**src/rtl/ultrasonic_pkg.sv**
```systemverilog
// Shared types and constants for the HC-SR04 ultrasonic ranger.
package ultrasonic_pkg;

    typedef enum logic [2:0] {
        ST_IDLE      = 3'd0,
        ST_TRIG      = 3'd1,
        ST_WAIT_RISE = 3'd2,
        ST_MEASURE   = 3'd3,
        ST_HOLDOFF   = 3'd4
    } state_e;

    localparam int          DIST_W       = 12;
    localparam logic [11:0] TIMEOUT_DIST = 12'd4095;

    // Median of three unsigned distances.
    function automatic logic [11:0] med3(input logic [11:0] a,
                                         input logic [11:0] b,
                                         input logic [11:0] c);
        logic [11:0] lo;
        logic [11:0] hi;
        logic [11:0] mid;
        lo  = (a < b) ? a : b;
        hi  = (a < b) ? b : a;
        mid = (hi < c) ? hi : c;
        return (lo > mid) ? lo : mid;
    endfunction

endpackage

```
**src/rtl/sync2.sv**
```systemverilog
// Two-flop synchronizer for the asynchronous echo pin.
module sync2 (
    input  logic clk,
    input  logic rst,
    input  logic d_i,
    output logic q_o
);

    logic [1:0] ff_q;

    // Shift the asynchronous input through two flops.
    always_ff @(posedge clk) begin
        if (rst) begin
            ff_q <= 2'b00;
        end else begin
            ff_q <= {ff_q[0], d_i};
        end
    end

    assign q_o = ff_q[1];

endmodule

```
**src/rtl/hcsr04_ranger.sv**
```systemverilog
// HC-SR04 ranger: trigger, echo timing, cm conversion and timeout handling.
// Optional median-of-three output filter enabled by defining US_MEDIAN_EN.
module hcsr04_ranger
    import ultrasonic_pkg::*;
#(
    parameter int CLK_HZ              = 50_000_000,
    parameter int TRIG_CYCLES         = 500,
    parameter int CYCLES_PER_CM       = 2900,
    parameter int MAX_CM              = 400,
    parameter int PERIOD_CYCLES       = 3_000_000,
    parameter int RISE_TIMEOUT_CYCLES = 1_500_000
) (
    input  logic        clk,
    input  logic        rst,
    input  logic        en,
    input  logic        echo,
    output logic        trig,
    output logic [11:0] distance,
    output logic        valid,
    output logic        timeout
);

    localparam int PH_MAX = (TRIG_CYCLES > RISE_TIMEOUT_CYCLES) ? TRIG_CYCLES : RISE_TIMEOUT_CYCLES;
    localparam int PH_W   = $clog2(PH_MAX + 1);
    localparam int PER_W  = $clog2(PERIOD_CYCLES + 1);
    localparam int SUB_W  = $clog2(CYCLES_PER_CM + 1);

    localparam logic [PH_W-1:0]  TRIG_LAST  = PH_W'(TRIG_CYCLES - 1);
    localparam logic [PH_W-1:0]  RISE_LAST  = PH_W'(RISE_TIMEOUT_CYCLES - 1);
    localparam logic [PER_W-1:0] PERIOD_END = PER_W'(PERIOD_CYCLES);
    localparam logic [SUB_W-1:0] SUB_LAST   = SUB_W'(CYCLES_PER_CM - 1);
    localparam logic [11:0]      CM_LAST    = 12'(MAX_CM - 1);

    // A nonsensical configuration keeps the ranger parked in IDLE.
    localparam bit CFG_OK = (CLK_HZ > 0) && (TRIG_CYCLES >= 1) && (CYCLES_PER_CM >= 2) &&
                            (MAX_CM >= 1) && (MAX_CM < 4095) && (RISE_TIMEOUT_CYCLES >= 1);

    logic             echo_s;
    state_e           state_q,  state_d;
    logic [PH_W-1:0]  phase_q,  phase_d;
    logic [PER_W-1:0] period_q, period_d;
    logic [SUB_W-1:0] sub_q,    sub_d;
    logic [11:0]      cm_q,     cm_d;
    logic             trig_q,   trig_d;
    logic [11:0]      dist_q,   dist_d;
    logic             valid_q,  valid_d;
    logic             to_q,     to_d;
    logic             res_load_s;
    logic [11:0]      res_dist_s;
    logic             res_to_s;
    logic [11:0]      dist_new_s;

    sync2 u_sync2 (
        .clk (clk),
        .rst (rst),
        .d_i (echo),
        .q_o (echo_s)
    );

    // Next-state logic, counters and result capture request.
    always_comb begin
        state_d    = state_q;
        phase_d    = phase_q;
        sub_d      = sub_q;
        cm_d       = cm_q;
        res_load_s = 1'b0;
        res_dist_s = 12'd0;
        res_to_s   = 1'b0;
        if ((state_q != ST_IDLE) && (period_q != PERIOD_END)) begin
            period_d = period_q + {{(PER_W-1){1'b0}}, 1'b1};
        end else begin
            period_d = period_q;
        end

        case (state_q)
            ST_IDLE: begin
                if (en && CFG_OK) begin
                    state_d  = ST_TRIG;
                    period_d = '0;
                    phase_d  = '0;
                end else begin
                    state_d  = ST_IDLE;
                end
            end
            ST_TRIG: begin
                if (phase_q == TRIG_LAST) begin
                    state_d = ST_WAIT_RISE;
                    phase_d = '0;
                end else begin
                    phase_d = phase_q + {{(PH_W-1){1'b0}}, 1'b1};
                end
            end
            ST_WAIT_RISE: begin
                // The cycle that sees the rising edge is the first high clock counted.
                if (echo_s) begin
                    state_d = ST_MEASURE;
                    sub_d   = {{(SUB_W-1){1'b0}}, 1'b1};
                    cm_d    = 12'd0;
                end else if (phase_q == RISE_LAST) begin
                    state_d    = ST_HOLDOFF;
                    res_load_s = 1'b1;
                    res_dist_s = TIMEOUT_DIST;
                    res_to_s   = 1'b1;
                end else begin
                    phase_d = phase_q + {{(PH_W-1){1'b0}}, 1'b1};
                end
            end
            ST_MEASURE: begin
                if (!echo_s) begin
                    state_d    = ST_HOLDOFF;
                    res_load_s = 1'b1;
                    res_dist_s = cm_q;
                    res_to_s   = 1'b0;
                end else if (sub_q == SUB_LAST) begin
                    sub_d = '0;
                    cm_d  = cm_q + 12'd1;
                    if (cm_q == CM_LAST) begin
                        state_d    = ST_HOLDOFF;
                        res_load_s = 1'b1;
                        res_dist_s = TIMEOUT_DIST;
                        res_to_s   = 1'b1;
                    end else begin
                        state_d = ST_MEASURE;
                    end
                end else begin
                    sub_d = sub_q + {{(SUB_W-1){1'b0}}, 1'b1};
                end
            end
            ST_HOLDOFF: begin
                if ((period_q == PERIOD_END) && !echo_s) begin
                    state_d = ST_IDLE;
                end else begin
                    state_d = ST_HOLDOFF;
                end
            end
            default: begin
                state_d = ST_IDLE;
            end
        endcase
    end

`ifdef US_MEDIAN_EN
    logic [11:0] hist0_q, hist0_d;
    logic [11:0] hist1_q, hist1_d;

    // History of the two previous raw results feeding the median filter.
    always_comb begin
        dist_new_s = med3(res_dist_s, hist0_q, hist1_q);
        if (res_load_s) begin
            hist0_d = res_dist_s;
            hist1_d = hist0_q;
        end else begin
            hist0_d = hist0_q;
            hist1_d = hist1_q;
        end
    end

    // History registers.
    always_ff @(posedge clk) begin
        if (rst) begin
            hist0_q <= 12'd0;
            hist1_q <= 12'd0;
        end else begin
            hist0_q <= hist0_d;
            hist1_q <= hist1_d;
        end
    end
`else
    // Unfiltered output path.
    always_comb begin
        dist_new_s = res_dist_s;
    end
`endif

    // Registered output next values.
    always_comb begin
        trig_d  = (state_d == ST_TRIG);
        valid_d = res_load_s;
        if (res_load_s) begin
            dist_d = dist_new_s;
            to_d   = res_to_s;
        end else begin
            dist_d = dist_q;
            to_d   = to_q;
        end
    end

    // State, counters and output registers.
    always_ff @(posedge clk) begin
        if (rst) begin
            state_q  <= ST_IDLE;
            phase_q  <= '0;
            period_q <= '0;
            sub_q    <= '0;
            cm_q     <= 12'd0;
            trig_q   <= 1'b0;
            dist_q   <= 12'd0;
            valid_q  <= 1'b0;
            to_q     <= 1'b0;
        end else begin
            state_q  <= state_d;
            phase_q  <= phase_d;
            period_q <= period_d;
            sub_q    <= sub_d;
            cm_q     <= cm_d;
            trig_q   <= trig_d;
            dist_q   <= dist_d;
            valid_q  <= valid_d;
            to_q     <= to_d;
        end
    end

    assign trig     = trig_q;
    assign distance = dist_q;
    assign valid    = valid_q;
    assign timeout  = to_q;

endmodule
```
**config.mk**
```make
export PLATFORM = asap7
export DESIGN_NAME = hcsr04_ranger
export DESIGN_NICKNAME = d
export VERILOG_FILES = /design/src/rtl/ultrasonic_pkg.sv /design/src/rtl/sync2.sv /design/src/rtl/hcsr04_ranger.sv
export SDC_FILE = /design/constraint.sdc
export NUM_CORES = 1
export LEC_CHECK = 0
export BUFFER_PORTS_ARGS = -buffer_cell BUFx4_ASAP7_75t_R
export CORE_ASPECT_RATIO = 1.75
export CORE_MARGIN = 1
export CORE_UTILIZATION = 53
export CORNER = BC
export DETAILED_ROUTE_END_ITERATION = 8
export PLACE_DENSITY = 0.75
export SKIP_LAST_GASP = 1
export SLEW_MARGIN = 15
export SYNTH_ARGS = -nofsm -noshare
export SYNTH_HDL_FRONTEND = slang
export SYNTH_HIERARCHICAL = 1
export SYNTH_MINIMUM_KEEP_SIZE = 0
export SYNTH_SLANG_ARGS = --single-unit
export TNS_END_PERCENT = 1
```
**constraint.sdc**
```tcl
# times in ps, capacitances in fF
create_clock -name clk -period 240 [get_ports clk]
set_clock_uncertainty 10 [all_clocks]
set_input_delay 48 -clock clk [delete_from_list [all_inputs] [get_ports clk]]
set_output_delay 48 -clock clk [all_outputs]
set_load 10 [all_outputs]
```
==> results of run 1 <==
## flip-flops by register name, summed over array words and instances (netlist names)
register and flops:
period_q 22, distance 12, u_sync2/ff_q 2, phase_q 21
cm_q 12, state_q 3, timeout 1, sub_q 12
trig 1, valid 1
## cell families (layout without fill, tap and decap cells)
kind of cell / count (synthesis) / in the layout / share of synthesized area (%)
AND/OR/NAND/NOR: 240 / 240 / 35.4
buffers and inverters: 63 / 125 / 5.74
flip-flops: 87 / 87 / 40.1
AO/OA/AOI/OAI: 76 / 76 / 13.6
XOR/XNOR: 20 / 20 / 5.10
## layer usage
| metal | share of wire (%) | global-route usage [%] |
|---|---|---|
| M2 | 34 | 15.7 |
| M3 | 59 | 20.6 |
| M4 | 4.6 | 1.99 |
| M5 | 2.1 | 2.34 |
| M6 | 0 | 0 |
| M7 | 0 | 0 |
## what timing repair did
item / CTS / global route
setup endpoints to repair: 0 / 15
resized for setup: 0 / 1
setup buffers: 0 / 2
## critical path: stages, from the launching register on
cell and delay, ps:
DFFHQNx1 58, AND3x2 23, OR4x2 36, OR5x1 38
OR2x2 22, XOR2x2 24, AND2x2 14
## cell usage in the layout (no fill, tap or decap), types with 2 or more instances in the layout
cell type | Yosys | final
DFFHQNx1 | 87 | 85
BUFx3 | 1 | 45
INVx1 | 43 | 43
AND2x2 | 38 | 38
OR3x1 | 35 | 35
AND3x1 | 35 | 35
NAND2x1 | 32 | 32
BUFx4 | 0 | 27
AOI21x1 | 22 | 22
NOR2x1 | 20 | 20
OR4x1 | 22 | 20
OR2x2 | 18 | 18
AND4x1 | 18 | 18
AO21x1 | 18 | 18
OAI21x1 | 17 | 17
XOR2x2 | 12 | 12
OR5x1 | 10 | 10
OA211x2 | 8 | 8
XNOR2x2 | 7 | 7
OA21x2 | 5 | 5
AND5x1 | 5 | 5
OR4x2 | 1 | 3
NOR3x1 | 3 | 3
AOI211x1 | 3 | 3
INVx3 | 0 | 3
AND2x4 | 2 | 2
DFFHQNx2 | 0 | 2
BUFx6f | 4 | 2
## worst max-delay path by stage
stage | depth (start not counted) | slack [ps] | to | start
after floorplan | 6 | -2 | phase_q[18] | phase_q[4]
after global placement | 6 | 7 | period_q[16] | state_q[0]
after detailed placement | 7 | 4 | phase_q[8] | state_q[1]
after CTS | 7 | 6 | valid | phase_q[3]
after global routing | 7 | -1 | valid | phase_q[14]
final | 6 | 6 | period_q[16] | state_q[0]
## cell type report
class                   count  area share, %
flip-flops and latches     87           34.9
well taps                 106           4.24
inverters                  44           2.66
multi-input cells         336           47.0
repair buffers             65           8.33
clock buffers              11           2.02
clock inverters             5          0.881
## per-stage QoR
step | cells | hold WS [ps] | power, µW
after floorplan | 486 | 22.4 | 633
after global placement | 636 | 23.1 | 643
after detailed placement | 636 | 23.5 | 644
after CTS | 652 | 3.37 | 997
after global routing | 654 | 1.37 | 1020
final | 654 | 3.80 | 997
## synthesized netlist by cell type
master / instances
OAI21x1: 17
XNOR2x2: 7
OR5x1: 10
AND5x1: 5
AO32x1: 1
DFFHQNx1: 87
AND2x4: 2
OR2x2: 18
AND2x2: 38
AND4x1: 18
AOI211x1: 3
AOI21x1: 22
BUFx2: 14
NOR2x1: 20
OR4x1: 22
INVx2: 1
OR3x1: 35
BUFx3: 1
OA21x2: 5
AO21x1: 18
AND3x1: 35
AND3x2: 1
NOR3x1: 3
XNOR2x1: 1
AO221x1: 1
AO31x2: 1
OA211x2: 8
INVx1: 43
OR4x2: 1
XOR2x2: 12
NAND2x1: 32
BUFx6f: 4
## where the power goes
part / switching [µW] / internal [µW]
clock network: 206 / 169
registers: 4.08 / 548
logic: 40.5 / 28.9
==> summary.md, run 1 <==
| Metric | Value |
|---|---|
| I/O Buffers | 18 |
| Power per cell area | 13700 nW/µm² |
| Vias in the first global route | 4333 |
| Sink Count | 87 |
| Multi-input gate area | 34.2 µm² |
| Seq/Total Area, Yosys | 40.1% |
| Critical R2R Launch | state_q[0] |
| M3 WL post-DR | 659 µm |
| First-pass GRT wire length | 1.85 mm |
| Largest net degree at the start of global routing | 21 |
| FF-to-FF End | period_q[16] |
| Min Tclk post-route | 234 ps |
| Beginning of the worst hold path | echo |
| Filler cells | 635 |
| Setup TNS | 0 ps |
| Avg Inst Size Synth | 0.130 µm² |
| CTS tree | built |
| Post-CTS Hold Buffers | 0 |
| Cell area after placement | 70.5 µm² |
| Worst reg2reg setup slack | 6 ps |
| Clk buf depth | 2 |
| Fraction of layout cells with a size suffix above 1 | 32.7% |
| Placer Congestion | 0.576 |
| Via count | 4364 |
| Clock latency on the worst-skew pair | 50 ps |
| Lkg Pwr | 0.0487 µW |
| Mapped Nets | 490 |
| Endpoints failing setup | 0 |
| Pre-CTS WS | 4.06 ps |
| Boundary pin count | 19 |
| H-tree depth | 3 |
| Max Fanout on Critical Path | 8 |
| Period utilization | 97.6% |
| Wl on M2 | 376 µm |
| Total wire length | 1.11 mm |
| Finished Core Util | 62.0% |
| Residual DRC count | 0 |
| Mapped cell area | 63.2 µm² |
| Root buf cell | BUFx4 |
| # diodes | 0 |
| Die width | 10.3 µm |
| Worst path required time | 272 ps |
| Initial Utilization | 53.8% |
| Synth unique cells | 32 |
| Core area | 117 µm² |
| Synth top area share | 40.1% |
| Setup CP Type | reg -> reg |
| Crit path launch type | flop |
| Post-DR vias/cell | 6.67 |
| Finished Cell Area | 72.8 µm² |
| Detailed-router iteration count before antenna repair | 3 |
| Relative slew slack | 74.8% |
| RSZ-0062 raised after global routing | true |
| Total gr overflow | 0 |
| Synth Register Bits | 87 |
| Worst-Margin Slew | 80.7 ps |
| Crit path DAT | 266 ps |
| Max VDD drop | 0.00370 V |
| Max-Cap Viols | 0 |
| Final ANT Viol Nets | 0 |
| Reg2Reg Depth | 6 |
| Storage element area | 25.4 µm² |
| Hold WC Path Type | in -> reg |
| Dominant cells by area after synthesis | DFFHQNx1 (40%), AND2x2 (5.3%), AND3x1 (4.8%), OR3x1 (4.8%), NAND2x1 (4.4%) |
| CTS buffer count | 9 |
| Cell taking the most area after synthesis | DFFHQNx1 |
| Fin. Hold Viols | 0 |
| Status | complete, no violations |
| Drt first-iter violations | 93 |
| Cell count after synthesis | 486 |
| Worst hold path endpoint | u_sync2/ff_q[0] |
| Synth warn | 33 |
| Post-synthesis to final-layout area growth | 15.2% |
| Fmax | 4270 MHz |
| Die Area | 169 µm² |
| Die Y | 16.4 µm |
| Per-cell routed wire length | 1.70 µm |
| M4 Wirelength | 51 µm |
| Cell row count | 53 |
| Crit path capture type | flop |
| HPWL after DPL | 860 µm |
| Clock transition at the registers of the reported paths | 23 ps |
| GRT Util Overall | 8.53% |
| Max Transition Viols Final | 0 |
| WHS Path Cells | 2 |
| Final worst setup slack | 5.79 ps |
| Final #Nets | 547 |
Power figures use the tool's default switching activity.
==> run 2: changes to the inputs <==
==> constraint.sdc (replaced) <==
# times in ps, capacitances in fF
create_clock -name clk -period 240 [get_ports clk]
set_clock_uncertainty 10 [all_clocks]
set_input_delay 12 -clock clk [delete_from_list [all_inputs] [get_ports clk]]
set_output_delay 12 -clock clk [all_outputs]
set_load 10 [all_outputs]
==> run 2 against run 1 <==
Against the previous run: core utilization up 1.1 points; clock power increased by 31%; sequential cell count is the same; final area grew 1.7%; register-to-register slack got worse by 2 ps; worst setup slack worse by 1.9 ps; wire length fell by 0.54%; sequential share of layout area down 0.58 points; clock-buffer cell count grew 1; worst hold slack got worse by 0.19 ps; critical endpoint unchanged; highest routed layer unchanged.
==> summary.md, run 2 (synthesis results as in run 1) <==
| Metric | Value |
|---|---|
| Status | complete, no violations (unchanged) |
| Per-cell routed wire length | 1.67 µm (was 1.70 µm) |
| Total Power | 1110 µW (was 997 µW) |
| Most frequent cells in the layout | DFFHQNx1 (85), BUFx3 (47), INVx1 (43) (was DFFHQNx1 (85), BUFx3 (45), INVx1 (43)) |
| CTS tree | built (unchanged) |
| Sink Count | 87 (unchanged) |
| Die Y | 16.4 µm (unchanged) |
| CP Launch Point | period_q[1] (was state_q[0]) |
| Initial Utilization | 53.8% (unchanged) |
| Top flop regs | period_q x22, phase_q x21 (unchanged) |
| Worst path required time | 272 ps (about the same) |
| Switching part of the total | 23.8% (was 25.2%) |
| Max Transition Viols Final | 0 (unchanged) |
| CTS buffer count | 9 (unchanged) |
| Detailed-router iteration count before antenna repair | 3 (unchanged) |
| Total wire length | 1.11 mm (about the same) |
| Total net switching power | 265 µW (was 251 µW) |
| Fraction of layout cells with a size suffix above 1 | 33.8% (was 32.7%) |
| Total gr overflow | 0 (unchanged) |
| Root buf cell | BUFx4 (unchanged) |
| Boundary pin count | 19 (unchanged) |
| Die Area | 169 µm² (unchanged) |
| Period utilization | 98.4% (was 97.6%) |
| Max VDD drop | 0.00389 V (was 0.00370 V) |
| Pre-CTS WS | 3.12 ps (was 4.06 ps) |
| Clock network fraction of total power | 44.0% (was 37.7%) |
| Placer Congestion | 0.564 (was 0.576) |
| Beginning of the worst hold path | echo (unchanged) |
| Via count | 4391 (was 4364) |
| Drt first-iter violations | 117 (was 93) |
| Core area | 117 µm² (unchanged) |
| Critical R2R Launch | period_q[1] (was state_q[0]) |
| Clock transition at the registers of the reported paths | 23 ps (about the same) |
| CP max-delay cell | DFFHQNx1 (unchanged) |
| Sequential power share | 49.5% (was 55.4%) |
| I/O Buffers | 18 (unchanged) |
| Power per cell area | 15000 nW/µm² (was 13700 nW/µm²) |
| # diodes | 0 (unchanged) |
| Hold WC Path Type | in -> reg (unchanged) |
| Critical path's largest stage delay | 49 ps (was 58 ps) |
| Fin. Hold Viols | 0 (unchanged) |
| Placed Cells | 637 (was 636) |
| First-pass GRT wire length | 1.86 mm (was 1.85 mm) |
| Setup CP Type | reg -> reg (unchanged) |
| Final #Nets | 556 (was 547) |
| Wl on M2 | 377 µm (was 376 µm) |
| RSZ-0062 raised after global routing | false (was true) |
| Post-route insts no fill | 663 (was 654) |
| Max Fanout on Critical Path | 5 (was 8) |
| Lkg Pwr | 0.0501 µW (was 0.0487 µW) |
| Worst path bufs/invs | 0 (unchanged) |
| Endpoints failing setup | 0 (unchanged) |
| Filler cells | 626 (was 635) |
| HPWL after DPL | 842 µm (was 860 µm) |
| M4 Wirelength | 47 µm (was 51 µm) |
| Crit path launch type | flop (unchanged) |
| Crit path DAT | 268 ps (was 266 ps) |
| Family with the most delay on the worst path | simple AND/OR/NAND/NOR gates (unchanged) |
| Final ANT Viol Nets | 0 (unchanged) |
| Vias in the first global route | 4391 (was 4333) |
| Post-DR vias/cell | 6.62 (was 6.67) |
| Worst-Margin Slew | 82.2 ps (was 80.7 ps) |
| Cell row count | 53 (unchanged) |
| Fmax | 4240 MHz (was 4270 MHz) |
| Post-synthesis to final-layout area growth | 17.2% (was 15.2%) |
| H-tree depth | 3 (unchanged) |
| Clock latency on the worst-skew pair | 50 ps (about the same) |
| Largest register by flop count | period_q (unchanged) |
| Final worst setup slack | 3.89 ps (was 5.79 ps) |
| Logic gate share of total power | 6.4% (was 7.0%) |
| Crit path capture type | flop (unchanged) |
| Number of flip-flops in the largest register | 22 (unchanged) |
| Die width | 10.3 µm (unchanged) |
| Finished Cell Area | 74.1 µm² (was 72.8 µm²) |
| Clk buf depth | 2 (unchanged) |
| Relative slew slack | 74.3% (was 74.8%) |
| GRT Util Overall | 8.54% (was 8.53%) |
| Max-Cap Viols | 0 (unchanged) |
| Most common cell after layout, fill and taps aside | DFFHQNx1 (unchanged) |
| Residual DRC count | 0 (unchanged) |
| Largest net degree at the start of global routing | 21 (unchanged) |
| M3 WL post-DR | 656 µm (was 659 µm) |
| Pint | 849 µW (was 746 µW) |
| Min Tclk post-route | 236 ps (was 234 ps) |
| Critical path cell sequence | OR5x1, OR4x2, OR5x1, OR2x2, XOR2x2, AND2x2 (was AND3x2, OR4x2, OR5x1, OR2x2, XOR2x2, AND2x2) |
| Cell mode on critical path | OR5x1 |
| Cell area after placement | 70.6 µm² (was 70.5 µm²) |
| WHS | 3.61 ps (was 3.80 ps) |
==> run 2: changes by cell type in the layout (fill, tap and decap cells not counted) <==
| cell | change |
|---|---|
| BUFx24 | +2 |
| BUFx4f | -1 |
| INVx5 | +1 |
| INVx6 | +2 |
| BUFx2 | +7 |
| CKINVDCx5p33 | -1 |
| BUFx3 | +2 |
| INVx3 | -3 |
==> run 2: power groups by stage <==
stage               Combinational (µW)  Sequential (µW)  Clock (µW)
floorplan                         59.4              573           0
global placement                  68.6              574           0
detailed placement                68.9              574           0
CTS                               71.8              552         491
global route                      74.7              552         506
finish                            71.7              552         491
==> run 2: final timing paths <==
path,to,slack [ps],cells past startpoint
max reg2reg,period_q[16],4,6
min reg2reg,u_sync2/ff_q[1],22,1
max,period_q[16],4,6
min,u_sync2/ff_q[0],4,5
==> run 2: cell type report <==
| type | instances | area, µm² | area share, % |
|---|---|---|---|
| Clock buffer | 12 | 2.23 | 3.01 |
| Clock inverter | 4 | 0.437 | 0.590 |
| Inverter | 44 | 1.94 | 2.62 |
| Multi-Input combinational cell | 336 | 34.2 | 46.2 |
| Sequential cell | 87 | 25.4 | 34.3 |
| Tap cell | 106 | 3.09 | 4.17 |
| Timing Repair Buffer | 74 | 6.75 | 9.11 |
==> run 2: what timing repair did <==
action                                  in CTS  in global routing
setup buffers                                0                  3
resized for setup                            0                  1
hold endpoints to repair                    13                  0
endpoints found under the setup margin       0                  8
hold buffers                                 7                  0
==> run 2: tightest hold or removal path, cell delays in order <==
cell	delay, ps
BUFx2	10
BUFx4	17
BUFx2	13
AND2x4	13
BUFx2	12
==> run 2: layer usage <==
layer  vias up  global-route usage [%]  share of wire, %
M1        1821                       -                 -
M2        2400                    15.7                34
M3         147                    20.7                59
M4          23                    1.82               4.2
M5           0                    2.41               2.1
M6           0                       0                 0
M7           -                       0                 0
==> run 2: stage by stage <==
stage | util (%) | TNS (ps)
2_1_floorplan | - | -15.0
3_3_place_gp | 60.1 | 0
3_5_place_dp | 60.1 | 0
4_1_cts | 62.8 | 0
5_1_grt | 63.1 | 0
6_report | 63.1 | 0
==> run 3: changes to the inputs <==
- BUFFER_PORTS_ARGS: -buffer_cell BUFx4_ASAP7_75t_R -> not set
- DONT_BUFFER_PORTS: not set -> 1
- PLACE_DENSITY: 0.75 -> 0.73
- SETUP_SLACK_MARGIN: not set -> 2.0
==> run 3 against run 2 <==
Against the previous run: combinational power is 1% lower; worst setup slack better by 4.1 ps; sequential power hardly changed; core utilization is 1.8 points lower; sequential share of layout area is 1.0 points higher; fmax is 1.8% higher; wire length is 0.36% lower; sequential cell count stayed put; largest cell class unchanged; worst hold slack better by 0.24 ps.
==> summary.md, run 3 (synthesis results as in run 1) <==
| Metric | Value |
|---|---|
| Status | complete, no violations (unchanged) |
| Top flop regs | period_q x22, phase_q x21 (unchanged) |
| Largest net degree at the start of global routing | 26 (was 21) |
| CP Launch Point | phase_q[3] (was period_q[1]) |
| Die Area | 169 µm² (unchanged) |
| Power per cell area | 14100 nW/µm² (was 15000 nW/µm²) |
| Clk buf depth | 2 (unchanged) |
| Finished Core Util | 61.3% (was 63.1%) |
| Post-synthesis to final-layout area growth | 13.9% (was 17.2%) |
| Total gr overflow | 0 (unchanged) |
| Hold WC Path Type | in -> reg (unchanged) |
| Worst path required time | 270 ps (was 272 ps) |
| Reg2Reg Depth | 6 (unchanged) |
| Core area | 117 µm² (unchanged) |
| M3 Use GR | 20.2% (was 20.7%) |
| Clock latency on the worst-skew pair | 49 ps (was 50 ps) |
| Global routing's busiest layer | M3 (unchanged) |
| Worst-Margin Slew | 125 ps (was 82.2 ps) |
| Fin. Hold Viols | 0 (unchanged) |
| Min Tclk post-route | 232 ps (was 236 ps) |
| CTS tree | built (unchanged) |
| Worst reg2reg setup slack | 8 ps (was 4 ps) |
| Final #Nets | 542 (was 556) |
| Residual DRC count | 0 (unchanged) |
| Number of flip-flops in the largest register | 22 (unchanged) |
| Relative slew slack | 60.9% (was 74.3%) |
| H-tree depth | 3 (unchanged) |
| HPWL after DPL | 838 µm (was 842 µm) |
| Clock transition at the registers of the reported paths | 19 ps (was 23 ps) |
| Crit path capture | phase_q[16] (was period_q[16]) |
| Period utilization | 96.7% (was 98.4%) |
| Root buf cell | BUFx4 (unchanged) |
| Vias in the first global route | 4181 (was 4391) |
| Crit path DAT | 263 ps (was 268 ps) |
| Fmax | 4310 MHz (was 4240 MHz) |
| Crit path launch type | flop (unchanged) |
| Post-DR vias/cell | 6.70 (was 6.62) |
| M4 Use GR | 2.02% (was 1.82%) |
| Max Transition Viols Final | 0 (unchanged) |
| Largest register by flop count | period_q (unchanged) |
| Most frequent cells in the layout | DFFHQNx1 (85), BUFx3 (47), INVx1 (43) (unchanged) |
| Critical R2R Launch | phase_q[3] (was period_q[1]) |
| Total wire length | 1.10 mm (was 1.11 mm) |
| Die Y | 16.4 µm (unchanged) |
| Detailed-router iteration count before antenna repair | 4 (was 3) |
| Placer Congestion | 0.568 (was 0.564) |
| WHS | 3.85 ps (was 3.61 ps) |
| Most common cell after layout, fill and taps aside | DFFHQNx1 (unchanged) |
| Boundary pin count | 19 (unchanged) |
| First-pass GRT wire length | 1.86 mm (about the same) |
| RSZ-0062 raised after global routing | false (unchanged) |
| Per-cell routed wire length | 1.70 µm (was 1.67 µm) |
| CTS buffer count | 9 (unchanged) |
| FF-to-FF End | phase_q[16] (was period_q[16]) |
| Die width | 10.3 µm (unchanged) |
| # diodes | 0 (unchanged) |
| GRT Util Overall | 8.57% (was 8.54%) |
| I/O Buffers | 0 (was 18) |
| GRT M2 Usage | 16.1% (was 15.7%) |
| Max VDD drop | 0.00589 V (was 0.00389 V) |
| Max-Cap Viols | 0 (unchanged) |
| Max Fanout on Critical Path | 5 (unchanged) |
| Sink Count | 87 (unchanged) |
| Via count | 4346 (was 4391) |
| Endpoints failing setup | 0 (unchanged) |
| Setup CP Type | reg -> reg (unchanged) |
| Cell row count | 53 (unchanged) |
| Drt first-iter violations | 110 (was 117) |
| Lkg Pwr | 0.0482 µW (was 0.0501 µW) |
| Final ANT Viol Nets | 0 (unchanged) |
| Beginning of the worst hold path | en (was echo) |
| Crit path capture type | flop (unchanged) |
| Initial Utilization | 53.8% (unchanged) |
| Fraction of layout cells with a size suffix above 1 | 32.0% (was 33.8%) |
-- run 3: cell types whose count changed in the layout (fill, tap and decap cells not counted), sizes merged --
cell,before,now
BUF,86,73
INV,48,47
-- run 3: final cells by class --
cell class	count	area, µm²
clock inverter	3	0.248
sequential	87	25.4
timing repair buffer	60	5.28
inverter	44	1.94
multi-input combinational	336	34.2
fill	603	45.5
tap	106	3.09
clock buffer	13	1.78
-- run 3: worst min-delay path by stage --
stage / slack, ps / end / cells past startpoint
after global placement: 0.4 / u_sync2/ff_q[1] / 1
final: 4 / period_q[11] / 5
after CTS: 2 / period_q[11] / 5
after global routing: 2 / period_q[11] / 5
after detailed placement: 1 / u_sync2/ff_q[1] / 1
after floorplan: -3 / u_sync2/ff_q[1] / 1
-- run 3: per-stage QoR --
stage / instances / TNS, ps / total power (µW) / area [µm²] / setup slack [ps]
detailed placement: 621 / 0 / 636 / 69.0 / 4.32
finish: 649 / 0 / 1010 / 72.0 / 7.97
floorplan: 486 / -15.0 / 633 / 63.3 / -2.23
CTS: 647 / 0 / 1020 / 71.7 / 2.99
global route: 649 / 0 / 1040 / 72.0 / 2.84
global placement: 621 / 0 / 635 / 69.0 / 6.25
-- run 3: critical path, cell delays in order, from the launching register on --
cell,delay [ps]
DFFHQNx1,47
OR4x1,36
OR4x1,38
OR4x2,37
BUFx3,18
XOR2x2,24
AND2x2,14
-- run 3: power breakdown --
part / leakage (µW) / internal, µW / switching (µW)
Clock: 0.00168 / 196 / 194
Sequential: 0.0144 / 548 / 3.48
Combinational: 0.0321 / 29.1 / 41.7
-- run 3: routing by layer --
layer	wire length (µm)	up-vias	part of all wire [%]
M3	641	163	58
M1	-	1794	-
M4	54	20	4.9
M5	25	0	2.3
M7	0	-	0
M2	380	2369	34
M6	0	0	0
-- run 3: what timing repair did --
action,CTS,global route
setup endpoints to repair,0,9
setup buffers,0,2
resized for setup,0,3
hold buffers,10,0
hold endpoints to repair,77,0
